## src/rtl/game_pkg.sv

```systemverilog
`default_nettype none
// ============================================================================
//  Module      : game_pkg
//  Description : Shared types and constants for the counter-game controller.
//                Holds the controller state enum, the counter mode encodings
//                (also imported by the counter) and the run result codes.
//  Revision    : 1.0 - initial release
// ============================================================================
package game_pkg;

    // Controller states
    typedef enum logic [1:0] {
        ST_IDLE   = 2'd0,
        ST_LOAD   = 2'd1,
        ST_RUN    = 2'd2,
        ST_REPORT = 2'd3
    } state_t;

    // Counter count-mode encodings (ctrl)
    localparam logic [1:0] UP_ONE   = 2'b00;
    localparam logic [1:0] UP_TWO   = 2'b01;
    localparam logic [1:0] DOWN_ONE = 2'b10;
    localparam logic [1:0] DOWN_TWO = 2'b11;

    // Run outcome codes; LOSER/WINNER match the counter's WHO encoding
    localparam logic [1:0] RES_ABORT   = 2'b00;
    localparam logic [1:0] RES_LOSER   = 2'b01;
    localparam logic [1:0] RES_WINNER  = 2'b10;
    localparam logic [1:0] RES_TIMEOUT = 2'b11;

endpackage
`default_nettype wire

```

## src/rtl/game_controller_if.sv

```systemverilog
`default_nettype none
// ============================================================================
//  Module      : game_controller_if
//  Description : Command/report interface between the sequencer (master) and
//                the game controller (slave).
//                master drives : cmd_valid, cmd_mode, cmd_load, cmd_cycles,
//                                abort
//                slave drives  : cmd_ready, busy, done, result, lose_events,
//                                win_events
//  Revision    : 1.0 - initial release
// ============================================================================
interface game_controller_if #(
    parameter int COUNTER_SIZE = 4,
    parameter int RUN_W        = 8,
    parameter int EVT_W        = 8
);
    logic                    cmd_valid;
    logic                    cmd_ready;
    logic [1:0]              cmd_mode;
    logic [COUNTER_SIZE-1:0] cmd_load;
    logic [RUN_W-1:0]        cmd_cycles;
    logic                    abort;
    logic                    busy;
    logic                    done;
    logic [1:0]              result;
    logic [EVT_W-1:0]        lose_events;
    logic [EVT_W-1:0]        win_events;

    modport master (
        output cmd_valid, cmd_mode, cmd_load, cmd_cycles, abort,
        input  cmd_ready, busy, done, result, lose_events, win_events
    );

    modport slave (
        input  cmd_valid, cmd_mode, cmd_load, cmd_cycles, abort,
        output cmd_ready, busy, done, result, lose_events, win_events
    );
endinterface
`default_nettype wire

```

## src/rtl/game_controller_sat_counter.sv

```systemverilog
`default_nettype none
// ============================================================================
//  Module      : sat_counter
//  Description : EVT_W-bit event counter that sticks at all-ones.
//                clk     in  clock
//                rst_l   in  asynchronous active-low reset
//                i_clr   in  synchronous clear (wins over i_inc)
//                i_inc   in  count one event
//                o_count out current count
//  Revision    : 1.0 - initial release
// ============================================================================
module sat_counter #(
    parameter int EVT_W = 8
) (
    input  wire logic             clk,
    input  wire logic             rst_l,
    input  wire logic             i_clr,
    input  wire logic             i_inc,
    output logic      [EVT_W-1:0] o_count
);
    logic [EVT_W-1:0] r_count;

    always_ff @(posedge clk or negedge rst_l) begin
        if (!rst_l) begin
            r_count <= '0;
        end else if (i_clr) begin
            r_count <= '0;
        end else if (i_inc && (r_count != {EVT_W{1'b1}})) begin
            r_count <= r_count + EVT_W'(1);
        end
    end

    assign o_count = r_count;
endmodule
`default_nettype wire

```

## src/rtl/game_controller.sv

```systemverilog
`default_nettype none
// ============================================================================
//  Module      : game_controller
//  Description : Command-driven driver for the multi-mode counter game.
//                Parks the counter, loads a start value, runs it in the
//                requested mode for cmd_cycles cycles (0 = until GAMEOVER),
//                counts LOSER/WINNER pulses and reports the outcome.
//                clk        in  clock shared with the counter
//                rst_l      in  asynchronous active-low reset
//                cmd        if  command/report interface (slave side)
//                ctrl       out counter count mode
//                INIT       out counter load/park strobe
//                loadValue  out counter start value
//                LOSER, WINNER, GAMEOVER, WHO  in  counter status
//  Revision    : 1.0 - initial release
// ============================================================================
module game_controller
    import game_pkg::*;
#(
    parameter int COUNTER_SIZE = 4,
    parameter int RUN_W        = 8,
    parameter int EVT_W        = 8
) (
    input  wire logic                    clk,
    input  wire logic                    rst_l,
    game_controller_if.slave             cmd,
    output logic      [1:0]              ctrl,
    output logic                         INIT,
    output logic      [COUNTER_SIZE-1:0] loadValue,
    input  wire logic                    LOSER,
    input  wire logic                    WINNER,
    input  wire logic                    GAMEOVER,
    input  wire logic [1:0]              WHO
);
    state_t                  r_state;
    state_t                  w_state_nxt;
    logic [1:0]              r_result;
    logic [1:0]              w_result_nxt;
    logic [RUN_W-1:0]        r_cycles;
    logic [RUN_W-1:0]        r_run_cnt;
    logic [1:0]              r_ctrl;
    logic [COUNTER_SIZE-1:0] r_load;
    logic                    r_ready;
    logic                    r_busy;
    logic                    r_done;
    logic                    r_init;
    logic                    w_accept;
    logic                    w_run_last;
    logic                    w_in_run;

    assign w_accept = cmd.cmd_valid && r_ready;
    assign w_in_run = (r_state == ST_RUN);

    // The count reaches r_cycles on this edge; r_run_cnt holds completed
    // RUN edges, so the exit edge is the one where it would become r_cycles.
    assign w_run_last = (r_cycles != '0) && ((r_run_cnt + RUN_W'(1)) == r_cycles);

    // ------------------------------------------------------------------
    // FSM: state register
    // ------------------------------------------------------------------
    always_ff @(posedge clk or negedge rst_l) begin
        if (!rst_l) begin
            r_state <= ST_IDLE;
        end else begin
            r_state <= w_state_nxt;
        end
    end

    // ------------------------------------------------------------------
    // FSM: next state and next result
    // ------------------------------------------------------------------
    always_comb begin
        w_state_nxt  = r_state;
        w_result_nxt = r_result;
        case (r_state)
            ST_IDLE: begin
                if (w_accept) begin
                    w_state_nxt  = ST_LOAD;
                    w_result_nxt = RES_ABORT;
                end
            end
            ST_LOAD: begin
                w_state_nxt = ST_RUN;
            end
            ST_RUN: begin
                // abort > GAMEOVER > cycle expiry
                if (cmd.abort) begin
                    w_state_nxt  = ST_REPORT;
                    w_result_nxt = RES_ABORT;
                end else if (GAMEOVER) begin
                    // WHO is only valid alongside GAMEOVER
                    w_state_nxt  = ST_REPORT;
                    w_result_nxt = WHO;
                end else if (w_run_last) begin
                    w_state_nxt  = ST_REPORT;
                    w_result_nxt = RES_TIMEOUT;
                end
            end
            ST_REPORT: begin
                w_state_nxt = ST_IDLE;
            end
            default: begin
                w_state_nxt = ST_IDLE;
            end
        endcase
    end

    // ------------------------------------------------------------------
    // Registered outputs, decoded from the next state so they line up
    // with the state they belong to.
    // ------------------------------------------------------------------
    always_ff @(posedge clk or negedge rst_l) begin
        if (!rst_l) begin
            r_ready   <= 1'b1;
            r_busy    <= 1'b0;
            r_done    <= 1'b0;
            r_init    <= 1'b1;
            r_result  <= RES_ABORT;
            r_ctrl    <= UP_ONE;
            r_load    <= '0;
            r_cycles  <= '0;
            r_run_cnt <= '0;
        end else begin
            r_ready  <= (w_state_nxt == ST_IDLE);
            r_busy   <= (w_state_nxt != ST_IDLE);
            r_done   <= (w_state_nxt == ST_REPORT);
            r_init   <= (w_state_nxt != ST_RUN);
            r_result <= w_result_nxt;
            if (w_accept) begin
                r_ctrl    <= cmd.cmd_mode;
                r_load    <= cmd.cmd_load;
                r_cycles  <= cmd.cmd_cycles;
                r_run_cnt <= '0;
            end else if (w_in_run) begin
                r_run_cnt <= r_run_cnt + RUN_W'(1);
            end
        end
    end

    // ------------------------------------------------------------------
    // Per-run event totals
    // ------------------------------------------------------------------
    sat_counter #(.EVT_W(EVT_W)) u_lose_cnt (
        .clk     (clk),
        .rst_l   (rst_l),
        .i_clr   (w_accept),
        .i_inc   (w_in_run && LOSER),
        .o_count (cmd.lose_events)
    );

    sat_counter #(.EVT_W(EVT_W)) u_win_cnt (
        .clk     (clk),
        .rst_l   (rst_l),
        .i_clr   (w_accept),
        .i_inc   (w_in_run && WINNER),
        .o_count (cmd.win_events)
    );

    assign cmd.cmd_ready = r_ready;
    assign cmd.busy      = r_busy;
    assign cmd.done      = r_done;
    assign cmd.result    = r_result;
    assign ctrl          = r_ctrl;
    assign INIT          = r_init;
    assign loadValue     = r_load;
endmodule
`default_nettype wire

```

## src/flat_wrapper.sv

```systemverilog
// flat-port wrapper written by rule: the top's interface ports become plain ports
module game_controller_flat import game_pkg::*;
#(
    parameter int COUNTER_SIZE = 4,
    parameter int RUN_W        = 8,
    parameter int EVT_W        = 8
)
  (clk, rst_l, ctrl, INIT, loadValue, LOSER, WINNER, GAMEOVER, WHO, cmd_cmd_valid, cmd_cmd_mode, cmd_cmd_load, cmd_cmd_cycles, cmd_abort, cmd_cmd_ready, cmd_busy, cmd_done, cmd_result, cmd_lose_events, cmd_win_events);
  game_controller_if #(.COUNTER_SIZE(COUNTER_SIZE), .RUN_W(RUN_W), .EVT_W(EVT_W)) cmd_i ();
  input  wire logic clk;
  input  wire logic rst_l;
  output logic      [1:0] ctrl;
  output logic INIT;
  output logic      [COUNTER_SIZE-1:0] loadValue;
  input  wire logic LOSER;
  input  wire logic WINNER;
  input  wire logic GAMEOVER;
  input  wire logic [1:0] WHO;
  input wire logic [$bits(cmd_i.cmd_valid)-1:0] cmd_cmd_valid;
  input wire logic [$bits(cmd_i.cmd_mode)-1:0] cmd_cmd_mode;
  input wire logic [$bits(cmd_i.cmd_load)-1:0] cmd_cmd_load;
  input wire logic [$bits(cmd_i.cmd_cycles)-1:0] cmd_cmd_cycles;
  input wire logic [$bits(cmd_i.abort)-1:0] cmd_abort;
  output wire logic [$bits(cmd_i.cmd_ready)-1:0] cmd_cmd_ready;
  output wire logic [$bits(cmd_i.busy)-1:0] cmd_busy;
  output wire logic [$bits(cmd_i.done)-1:0] cmd_done;
  output wire logic [$bits(cmd_i.result)-1:0] cmd_result;
  output wire logic [$bits(cmd_i.lose_events)-1:0] cmd_lose_events;
  output wire logic [$bits(cmd_i.win_events)-1:0] cmd_win_events;
  assign cmd_i.cmd_valid = cmd_cmd_valid;
  assign cmd_i.cmd_mode = cmd_cmd_mode;
  assign cmd_i.cmd_load = cmd_cmd_load;
  assign cmd_i.cmd_cycles = cmd_cmd_cycles;
  assign cmd_i.abort = cmd_abort;
  assign cmd_cmd_ready = cmd_i.cmd_ready;
  assign cmd_busy = cmd_i.busy;
  assign cmd_done = cmd_i.done;
  assign cmd_result = cmd_i.result;
  assign cmd_lose_events = cmd_i.lose_events;
  assign cmd_win_events = cmd_i.win_events;
  game_controller #(.COUNTER_SIZE(COUNTER_SIZE), .RUN_W(RUN_W), .EVT_W(EVT_W)) u_core (.clk(clk), .rst_l(rst_l), .cmd(cmd_i), .ctrl(ctrl), .INIT(INIT), .loadValue(loadValue), .LOSER(LOSER), .WINNER(WINNER), .GAMEOVER(GAMEOVER), .WHO(WHO));
endmodule
```

## config.mk

```make
export PLATFORM = ihp-sg13g2
export DESIGN_NAME = game_controller_flat
export DESIGN_NICKNAME = d
export VERILOG_FILES = /design/src/rtl/game_pkg.sv /design/src/rtl/game_controller_if.sv /design/src/rtl/game_controller_sat_counter.sv /design/src/rtl/game_controller.sv /design/src/flat_wrapper.sv
export SDC_FILE = /design/constraint.sdc
export NUM_CORES = 1
export LEC_CHECK = 0
export ABC_CLOCK_PERIOD_IN_PS = 3480
export BUFFER_PORTS_ARGS = -buffer_cell sg13g2_buf_4
export CAP_MARGIN = 15
export CORE_MARGIN = 20
export CORE_UTILIZATION = 59
export DETAILED_ROUTE_END_ITERATION = 12
export PLACE_DENSITY = 0.87
export SLEW_MARGIN = 40
export SYNTH_ARGS = -nofsm -noshare
export SYNTH_HDL_FRONTEND = slang
export SYNTH_HIERARCHICAL = 1
export SYNTH_SLANG_ARGS = --single-unit
```

## constraint.sdc

```tcl
create_clock -name clk -period 3.48 [get_ports clk]
set_input_delay 0.696 -clock clk [delete_from_list [all_inputs] [get_ports clk]]
set_output_delay 0.696 -clock clk [all_outputs]
set_load 0.01 [all_outputs]
```

# == Word-level counts from Yosys, hierarchy flattened ==
# Index checks and enable logic that the tools add are counted.
# totals
memories,0
input_bits,23
elab_cells,56
ff_bits,46
output_inout_bits,28
mem_bits_rw,0
latchBits,0
rom_bits,0
# op_classes
addsub,3
mux,16
n_div,0
mul,0
shifts,0
n_reduce_logical,15
eq_ne,10
order_cmp,0
n_bitwise,0
# op_table
operator,n
two-way mux 8 bit,6
adder 8 x 1 -> 8 bit (second input constant),3
two-way mux 2 bit,8
!= test 8 bit (second input constant),2
nonzero test 2 bit,5
equality test 8 bit,1
case mux 2 bit (4 select lines),1
nonzero test 8 bit,1
equality test 2 bit (second input constant),3
logical AND 1 bit,6
logical NOT 2 bit,2
!= test 2 bit (second input constant),2
!= test 4 x 3 -> 1 bit (second input constant),1
case mux 2 bit (2 select lines),1
AND reduction 3 bit,1
equality test 2 x 1 -> 1 bit (second input constant),1

# == Depth between registers and ports, before layout ==
# Gate-level depths: netlist of the first run.
# depth
depth_word,8
mapped_depth,8
mapped_depth_nobuf,7

# == By module ==
# Netlist of the first run, hierarchy kept.
# by_module_without_submodules
module,cells_each,instances,area_each_um2
game_controller,144,1,2714.3
sat_counter,43,2,720.3

# == Worst setup path after synthesis of the first run ==
# No wires, ideal clock.
# synth_path
path_type,in2reg
startpoint,input port cmd_cmd_valid
endpoint,"register u_core.u_lose_cnt.r_count[4], in the netlist u_core/u_lose_cnt/o_count[4]"
setup_ns,0.122
stages,5
n_path_buf,2
t_arrival_ns,1.422
slack_ns,1.936
cell_sequence,nor2b_1 > buf_1 > buf_1 > nor2b_1 > mux2_1
# synth_between
elab_chain_cells,2
# synth_lines
item,line,text
start: declaration,flat_wrapper.sv:19,input wire logic [$bits(cmd_i.cmd_valid)-1:0] cmd_cmd_valid;
logical AND 1 bit *,game_controller.sv:51,assign w_accept = cmd.cmd_valid && r_ready;
named net u_core.w_accept,game_controller.sv:47,logic w_accept;
two-way mux 8 bit or nonzero test 2 bit (tied branches),n/a,
end signal: assignment,game_controller_sat_counter.sv:29,r_count <= r_count + EVT_W'(1);
end: declaration,game_controller_sat_counter.sv:21,logic [EVT_W-1:0] r_count;
# Mark *: on every way through the listed nets, which the timed path passes. The rest lies on a longest branch.
# A chain may end at the register's enable or synchronous reset.

# == Worst setup path after layout of the first run ==
# layout_path
startpoint,input port cmd_cmd_valid
endpoint,register u_core.r_cycles[3]
# layout_between
elab_chain_cells,1
# layout_lines
item,line,text
logical AND 1 bit,game_controller.sv:51,
end signal: assignment,game_controller.sv:132,r_cycles <= cmd.cmd_cycles;
end: declaration,game_controller.sv:39,logic [RUN_W-1:0] r_cycles;
# No other way between the ends.

==> results of run 1 <==
## state kept, by name, summed over array words and instances, names as in the netlist, 2 cells and up
| name | cells |
|---|---|
| u_core/r_cycles | 8 |
| u_core/loadValue | 4 |
| u_core/r_state | 2 |
| u_core/ctrl | 2 |
| u_core/u_lose_cnt/o_count | 8 |
| u_core/cmd.result | 2 |
| u_core/u_win_cnt/o_count | 8 |
| u_core/r_run_cnt | 8 |
## worst min-delay path by stage
| stage | startpoint | to | slack (ns) | cells after the start |
|---|---|---|---|---|
| 3_5_place_dp | u_core/ctrl[0]$_DFFE_PN0P_ | u_core/ctrl[0]$_DFFE_PN0P_ | 0.31 | 1 |
| 4_1_cts | u_core/loadValue[2]$_DFFE_PN0P_ | u_core/loadValue[2]$_DFFE_PN0P_ | 0.33 | 1 |
| 6_report | u_core/loadValue[2]$_DFFE_PN0P_ | u_core/loadValue[2]$_DFFE_PN0P_ | 0.33 | 1 |
| 3_3_place_gp | u_core/ctrl[1]$_DFFE_PN0P_ | u_core/ctrl[1]$_DFFE_PN0P_ | 0.31 | 1 |
| 5_1_grt | u_core/loadValue[3]$_DFFE_PN0P_ | u_core/loadValue[3]$_DFFE_PN0P_ | 0.33 | 1 |
| 2_1_floorplan | u_core/r_state[0]$_DFF_PN0_ | u_core/r_state[1]$_DFF_PN0_ | 0.29 | 1 |
## cell type report
cell class	count	area, um2
clock inverter	2	10.9
sequential	46	2250
inverter	12	65.3
multi-input combinational	165	1770
clock buffer	9	131
fill	280	1570
timing repair buffer	65	835
## per-stage QoR
step,cells,hold WS [ns],area (um2)
after floorplan,230,0.290,4150
after global placement,288,0.312,4920
after detailed placement,288,0.314,4920
after CTS,299,0.328,5060
after global routing,299,0.335,5060
final,299,0.327,5060
## cell usage in the layout (no fill, tap or decap), drive strengths merged
cell type / instances
and4: 3
nand3b: 1
nor2b: 5
or2: 1
dfrbpq: 46
nor3: 9
and2: 9
xor2: 11
nand2: 17
nand4: 5
nor4: 9
a21oi: 13
inv: 14
buf: 74
nand3: 9
mux2: 18
nand2b: 6
xnor2: 7
a22oi: 2
or4: 2
nor2: 28
o21ai: 9
a221oi: 1
## layer usage
layer	part of all wire [%]	GRT usage, %
Metal3	45	10.2
Metal4	3.0	0.243
Metal2	52	16.3
Metal5	0	0
## cell families after synthesis
logic type      share of synthesized area [%]
mux                                      7.86
xor+xnor                                 6.29
simple gates                             22.4
buf+inv                                  3.19
compound gates                           6.07
flops                                    54.2
## cells in the mapped netlist (9+ instances only)
library cell  instances  share of area, %
a21oi_1              10               2.2
and2_1                9               2.0
dfrbpq_1             46                54
inv_1                12               1.6
mux2_1               18               7.9
nand2_1              15               2.6
nand3_1               9               2.0
nor2_1               27               4.7
nor3_1                9               2.0
nor4_1                9               2.4
o21ai_1               9               2.0
xor2_1               11               3.8
## where the power goes
| part | total (mW) | switching [mW] | internal [mW] |
|---|---|---|---|
| sequential | 1.04 | 0.0946 | 0.946 |
| clock | 0.204 | 0.107 | 0.0966 |
| combinational | 0.441 | 0.201 | 0.240 |
| total | 1.68 | 0.403 | 1.28 |
==> results.toml, run 1 <==
[critical_path]
worst-r2r-cell-count = 6
cp-end-kind = "flip-flop"
crit_fanout = 8
worstPathRequired_ns = 3.59
cp.depth = 6
crit_end = "u_core/r_cycles[3]$_DFFE_PN0P_"
critical_path.top_delay_family = "buffers and inverters"
max_stage_delay_ns = 0.22
reg2reg_from = "u_core/r_state[1]$_DFF_PN0_"
path_buf_inv = 4
timing.rr.end = "u_core/u_lose_cnt/o_count[4]$_DFFE_PN0P_"
critical_path_class = "in -> reg"
slowest_stage = "buf_1"
crit_top_cell = "buf_1"
crit_path_start_kind = "input port"
rrSetupSlack_ns = 2.06
crit_start = "cmd_cmd_valid"
arrival_ns = 1.76
cp_cell_sequence = "buf_4, nor2b_1, buf_1, buf_1, buf_1, mux2_1"

[outcome]
outcome = "finished clean"

[sta]
rsz0062_at_grt = "no"
setup_viol = 0
slew_viol_final = 0
hold_viol = 0
drv_fanout = 0
fin_tns_setup_ns = 0
fin_skew_ns = 0.00622
clock.fmax_mhz = 603
setup_ws_ns = 1.82
slew-limit-headroom_pct = 89.7
worst_slew_pin_slew_ns = 0.259
period_needed_ns = 1.66
post-route-period-util_pct = 47.6

[placed_design]
place_ws_ns = 1.59
place_congestion = 0.490
dp_hpwl_um = 5530
io_buffers = 50

[clock_tree]
htreeDepth = 3
cts_setup_buffers = 0
clk_pin_slew_worst_paths_ns = 0.04
cts_buffer_depth = 2
cts_resized = 0
cts_tree = "done"
postCtsHoldBufs = 0
cts_sinks = 46
cts_buffers = 9
root_buffer = "buf_4"
clkLatencyLatePin_ns = 0.23

[power]
p_leak_nw = 134
finalPower_mw = 1.68
vdd_drop_max_mv = 3.08
powerDensity_mw_per_mm2 = 333

[drt]
wl_metal3_um = 3120
vias = 1816
wl_um = 6960
wl_per_cell_um = 23.3
metal4_length_um = 210
drt-metal2-wl_um = 3630
drc = 0
drtAntennaViolNets = 0
drtIter0Drc = 73
first_pass_iters = 4
via_per_inst = 6.07

[synthesis]
ys_seq_elements = 46
synth_area_mm2 = 0.00415
syn-num-nets = 253
ys.flop_type = "dfrbpq_1"
ys_seq_area_share_pct = 54.2
synth_warnings = 6
ys_types = 27
synth_area_per_cell_um2 = 18.1
syn_inst = 230

[cells_and_area]
layout-area-overhead-vs-synth_pct = 21.9
postLayoutCoreUtil_pct = 76.4
layout-drive-gt1-share_pct = 21.7
nets = 322
antennaDiodeCount = 0

[die]
fp.dieH_um = 124
die_x_um = 124
rows = 21
die_area_mm2 = 0.0154
start_util_pct = 62.7
num_io_pins = 51
coreArea_mm2 = 0.00663
n_tap_cell = 0

[grt]
grt_pass1_wl_um = 11400
gr-total-overflow = 0
gr-usage-all-layers_pct = 6.47
antenna_found_initial = 0
grt_pass1_vias = 1840
grt_start_max_net_pins = 9

[flow_run]
max_cap_viol_count = 0

[hold_path]
min_path_type = "reg -> reg"
No activity file was read; power rests on OpenSTA's default activity.
==> run 2: changes to the inputs <==
--- a/config.mk
+++ b/config.mk
@@ -5,13 +5,13 @@
 export SDC_FILE = /design/constraint.sdc
 export NUM_CORES = 1
 export LEC_CHECK = 0
-export ABC_CLOCK_PERIOD_IN_PS = 3480
+export ABC_CLOCK_PERIOD_IN_PS = 1700
 export BUFFER_PORTS_ARGS = -buffer_cell sg13g2_buf_4
 export CAP_MARGIN = 15
 export CORE_MARGIN = 20
-export CORE_UTILIZATION = 59
+export CORE_UTILIZATION = 55
 export DETAILED_ROUTE_END_ITERATION = 12
-export PLACE_DENSITY = 0.87
+export PLACE_DENSITY = 0.82
 export SLEW_MARGIN = 40
 export SYNTH_ARGS = -nofsm -noshare
 export SYNTH_HDL_FRONTEND = slang
==> constraint.sdc (replaced) <==
create_clock -name clk -period 1.7 [get_ports clk]
set_input_delay 0.34 -clock clk [delete_from_list [all_inputs] [get_ports clk]]
set_output_delay 0.34 -clock clk [all_outputs]
set_load 0.01 [all_outputs]
==> run 2 against run 1 <==
Effect of this change:
- routed wire length is 0.29% higher
- critical path type is now reg -> reg
- clock power grew 100%
- hold slack got worse by 0.055 ns
- global-route usage fell by 0.060 points
- first-iteration DRC count increased by 75%
==> results.toml, run 2 (same netlist as run 1, synthesis figures left out) <==
[outcome]
outcome = "finished clean"

[sta]
setup_viol = 0
clock.fmax_mhz = 701
rsz0062_at_grt = "no"
period_needed_ns = 1.43
post-route-period-util_pct = 83.9
slew_viol_final = 0
fin_tns_setup_ns = 0
fin_skew_ns = 0.00606
hold_viol = 0
drv_fanout = 0
slew-limit-headroom_pct = 84.8
worst_slew_pin_slew_ns = 0.381

[cells_and_area]
final_common_cell = "buf_4"
layout-area-overhead-vs-synth_pct = 22.8
layout-drive-gt1-share_pct = 22.2
final_cell_mix = "59 x buf_4, 46 x dfrbpq_1, 27 x nor2_1"
antennaDiodeCount = 0
nets = 325
stdcell_area_mm2 = 0.00510

[power]
powerDensity_mw_per_mm2 = 677
combPwrFrac_pct = 26.3
vdd_drop_max_mv = 7.12
sw_frac_of_total_pct = 23.6
p_leak_nw = 166
finalPower_mw = 3.45
p_switching_mw = 0.813
pwr-share-clk_pct = 12.1
sequentialPowerShare_pct = 61.7
internal_power_mw = 2.64

[clock_tree]
cts_buffer_depth = 2
postCtsHoldBufs = 0
cts_buffers = 9
clk_pin_slew_worst_paths_ns = 0.05
cts_resized = 0
clkLatencyLatePin_ns = 0.23
cts_setup_buffers = 0
root_buffer = "buf_4"
cts_sinks = 46
htreeDepth = 3
cts_tree = "done"

[die]
fp.dieH_um = 127
start_util_pct = 57.8
n_tap_cell = 0
die_area_mm2 = 0.0161
die_x_um = 127
rows = 22
coreArea_mm2 = 0.00719
num_io_pins = 51

[placed_design]
io_buffers = 50
dp_hpwl_um = 5560
place_area_mm2 = 0.00496
place_congestion = 0.494

[drt]
vias = 1800
drc = 0
dr.max_layer_used = "Metal4"
wl_metal3_um = 3090
drt-metal2-wl_um = 3850
drtIter0Drc = 128
wl_per_cell_um = 23.1
via_per_inst = 5.96
metal4_length_um = 42
wl_um = 6980
drtAntennaViolNets = 0
first_pass_iters = 4

[grt]
grt_pass1_vias = 1866
antenna_found_initial = 0
gr-usage-all-layers_pct = 6.41
grt_start_max_net_pins = 9
grt_pass1_wl_um = 11600
gr-total-overflow = 0

[critical_path]
crit_start = "u_core/r_state[1]$_DFF_PN0_"
reg2reg_from = "u_core/r_state[1]$_DFF_PN0_"
crit_fanout = 7
cp-end-kind = "flip-flop"
critical_path_class = "reg -> reg"
crit_path_start_kind = "flip-flop"
worstPathRequired_ns = 1.82
arrival_ns = 1.55

[flow_run]
max_cap_viol_count = 0

[hold_path]
min-delay-start = "cmd_cmd_cycles[5]"
min_path_type = "in -> reg"
## run 2: per-layer routing
layer	global-route usage, %	up-vias
Metal3	9.57	13
Metal5	0	-
Metal1	-	974
Metal2	17.0	813
Metal4	0	0
## run 2: worst paths after layout
path	to	slack [ns]	cells past startpoint
worst max register to register	u_core/u_lose_cnt/o_count[5]$_DFFE_PN0P_	0.27	6
min in group asynchronous	u_core/u_lose_cnt/o_count[4]$_DFFE_PN0P_	0.32	1
worst min register to register	u_core/r_state[1]$_DFF_PN0_	0.32	1
max in group asynchronous	u_core/loadValue[0]$_DFFE_PN0P_	0.98	3
worst min-delay path	u_core/r_cycles[5]$_DFFE_PN0P_	0.27	3
worst max-delay path	u_core/u_lose_cnt/o_count[5]$_DFFE_PN0P_	0.27	6
## run 2: area by class of cell
class	count	area, um2
clock buffer	9	131
inverter	12	65.3
clock inverter	2	10.9
fill	335	2080
sequential	46	2250
multi-input combinational	165	1770
timing repair buffer	68	875
## run 2: metrics by stage
stage	worst slack, ns	std cells	util, %	hold slack [ns]
2_1_floorplan	0.442	230	-	0.290
3_3_place_gp	0.340	291	69.1	0.310
3_5_place_dp	0.263	291	69.1	0.315
4_1_cts	0.262	302	71.0	0.261
5_1_grt	0.138	302	71.0	0.268
6_report	0.274	302	71.0	0.271
## run 2: power groups by stage
stage / clock [mW] / sequential [mW] / combinational [mW]
floorplan: 0 / 2.13 / 0.513
global placement: 0 / 2.14 / 0.903
detailed placement: 0 / 2.15 / 0.917
CTS: 0.427 / 2.13 / 0.924
global route: 0.466 / 2.17 / 1.00
finish: 0.417 / 2.13 / 0.907
## run 2: worst max-delay path: stages, from the launching register on
cell      delay (ns)
dfrbpq_1        0.24
nor2b_1         0.28
and2_1          0.18
nand4_1         0.26
nor2_1          0.12
mux2_1          0.18
and2_1          0.07
==> run 3: changes to the inputs <==
--- a/config.mk
+++ b/config.mk
@@ -5,7 +5,7 @@
 export SDC_FILE = /design/constraint.sdc
 export NUM_CORES = 1
 export LEC_CHECK = 0
-export ABC_CLOCK_PERIOD_IN_PS = 1700
+export ABC_CLOCK_PERIOD_IN_PS = 1450
 export BUFFER_PORTS_ARGS = -buffer_cell sg13g2_buf_4
 export CAP_MARGIN = 15
 export CORE_MARGIN = 20
==> constraint.sdc (replaced) <==
create_clock -name clk -period 1.45 [get_ports clk]
set_input_delay 0.29 -clock clk [delete_from_list [all_inputs] [get_ports clk]]
set_output_delay 0.29 -clock clk [all_outputs]
set_load 0.01 [all_outputs]
==> run 3 against run 2 <==
Effect of this change:
- critical path depth rose by 1
- power is 18% higher
- via count rose by 3.0%
- global-route usage increased by 0.12 points
- die area did not move
- setup slack worse by 0.17 ns
- sequential cell count stayed put
- critical path type unchanged
- largest power group unchanged
- largest cell class unchanged
- non-clock buffer count increased by 4
- hold slack worse by 0.059 ns
- core utilization up 0.63 points
==> results.toml, run 3 (same netlist as run 1, synthesis figures left out) <==
[critical_path]
rrSetupSlack_ns = 0.11
crit_fanout = 7
worstPathRequired_ns = 1.57
arrival_ns = 1.46
crit_path_start_kind = "flip-flop"
cp-end-kind = "flip-flop"
critical_path_class = "reg -> reg"

[drt]
via_per_inst = 6.06
wl_per_cell_um = 23.3
drt-metal2-wl_um = 3760
wl_um = 7140
first_pass_iters = 4
drtAntennaViolNets = 0
wl_metal3_um = 3220
vias = 1854
drtIter0Drc = 100
drc = 0
metal4_length_um = 148

[placed_design]
dp_hpwl_um = 5720
dp_cells = 295
place_area_mm2 = 0.00500
place_ws_ns = 0.111
place_congestion = 0.495
io_buffers = 50

[clock_tree]
cts_tree = "done"
cts_sinks = 46
clk_pin_slew_worst_paths_ns = 0.05
cts_buffer_depth = 2
root_buffer = "buf_4"
clkLatencyLatePin_ns = 0.23
cts_setup_buffers = 0
htreeDepth = 3
cts_buffers = 9

[grt]
use_metal2_pct = 16.8
grt_pass1_vias = 1887
use_metal4_pct = 0
grt_start_max_net_pins = 9
gr-total-overflow = 0
antenna_found_initial = 0
grtUsagemetal3_pct = 10.2
gr-usage-all-layers_pct = 6.54
grt_pass1_wl_um = 11600
grt_busiest_layer = "Metal2"

[cells_and_area]
final_common_cell = "buf_4"
layoutNonFillerInstCount = 306
stdcell_area_mm2 = 0.00515
layout-drive-gt1-share_pct = 23.2
antennaDiodeCount = 0
postLayoutCoreUtil_pct = 71.7
layout-area-overhead-vs-synth_pct = 23.9
final_cell_mix = "59 x buf_4, 46 x dfrbpq_1, 27 x nor2_1"
nets = 329

[hold_path]
min_path_type = "in -> reg"

[outcome]
outcome = "finished clean"

[sta]
drv_fanout = 0
fin_tns_setup_ns = 0
hold_viol = 0
setup_ws_ns = 0.107
fin_skew_ns = 0.00532
worst_slew_pin_slew_ns = 0.233
slew-limit-headroom_pct = 90.7
slew_viol_final = 0
post-route-period-util_pct = 92.6
rsz0062_at_grt = "no"
setup_viol = 0
hold_ws_ns = 0.213
period_needed_ns = 1.34
clock.fmax_mhz = 745

[die]
n_tap_cell = 0
start_util_pct = 57.8
die_x_um = 127
fp.dieH_um = 127
rows = 22
num_io_pins = 51
coreArea_mm2 = 0.00719
die_area_mm2 = 0.0161

[power]
sequentialPowerShare_pct = 60.8
vdd_drop_max_mv = 5.80
finalPower_mw = 4.08
powerDensity_mw_per_mm2 = 792
internal_power_mw = 3.11
pwr-share-clk_pct = 12.2
p_switching_mw = 0.972
sw_frac_of_total_pct = 23.8
combPwrFrac_pct = 27.0
p_leak_nw = 161

[flow_run]
max_cap_viol_count = 0
## run 3: changes by cell type in the layout (fill, tap and decap cells not counted), sizes merged
cell and delta:
buf +4
## run 3: worst paths after layout
| check | start | to | cells past startpoint |
|---|---|---|---|
| max | u_core/r_run_cnt[2]$_DFFE_PN0P_ | u_core/cmd.result[1]$_DFFE_PN0P_ | 7 |
| min | cmd_cmd_cycles[5] | u_core/r_cycles[5]$_DFFE_PN0P_ | 3 |
| max reg2reg | u_core/r_run_cnt[2]$_DFFE_PN0P_ | u_core/cmd.result[1]$_DFFE_PN0P_ | 7 |
| min reg2reg | u_core/loadValue[1]$_DFFE_PN0P_ | u_core/loadValue[1]$_DFFE_PN0P_ | 1 |
| max in group asynchronous | rst_l | u_core/r_cycles[4]$_DFFE_PN0P_ | 3 |
| min in group asynchronous | rst_l | u_core/u_win_cnt/o_count[2]$_DFFE_PN0P_ | 1 |
## run 3: critical path: stages, from the launching register on
cell	delay (ns)
dfrbpq_1	0.23
nand4_1	0.25
nor2_2	0.18
mux2_1	0.20
o21ai_1	0.07
a21oi_2	0.15
a22oi_1	0.10
o21ai_1	0.05
## run 3: per-layer routing
layer,part of all wire (%),vias up
Metal1,-,977
Metal2,53,841
Metal3,45,36
Metal4,2.1,0
Metal5,0,-
## run 3: layout make-up
class                   instances  area [um2]
clock inverters                 2        10.9
flip-flops and latches         46        2250
repair buffers                 72         909
multi-input cells             165        1780
inverters                      12        65.3
fillers                       337        2040
clock buffers                   9         131
## run 3: repair_timing
item / CTS / global route
resized for setup: 0 / 1
setup endpoints to repair: 0 / 2
hold buffers: 0 / 0
## run 3: power by group through the flow
stage          Combinational [mW]  Clock, mW  Sequential (mW)
3_5_place_dp                 1.10          0             2.50
6_report                     1.10      0.499             2.48
3_3_place_gp                 1.08          0             2.49
4_1_cts                      1.11      0.513             2.48
2_1_floorplan               0.601          0             2.49
5_1_grt                      1.20      0.557             2.52
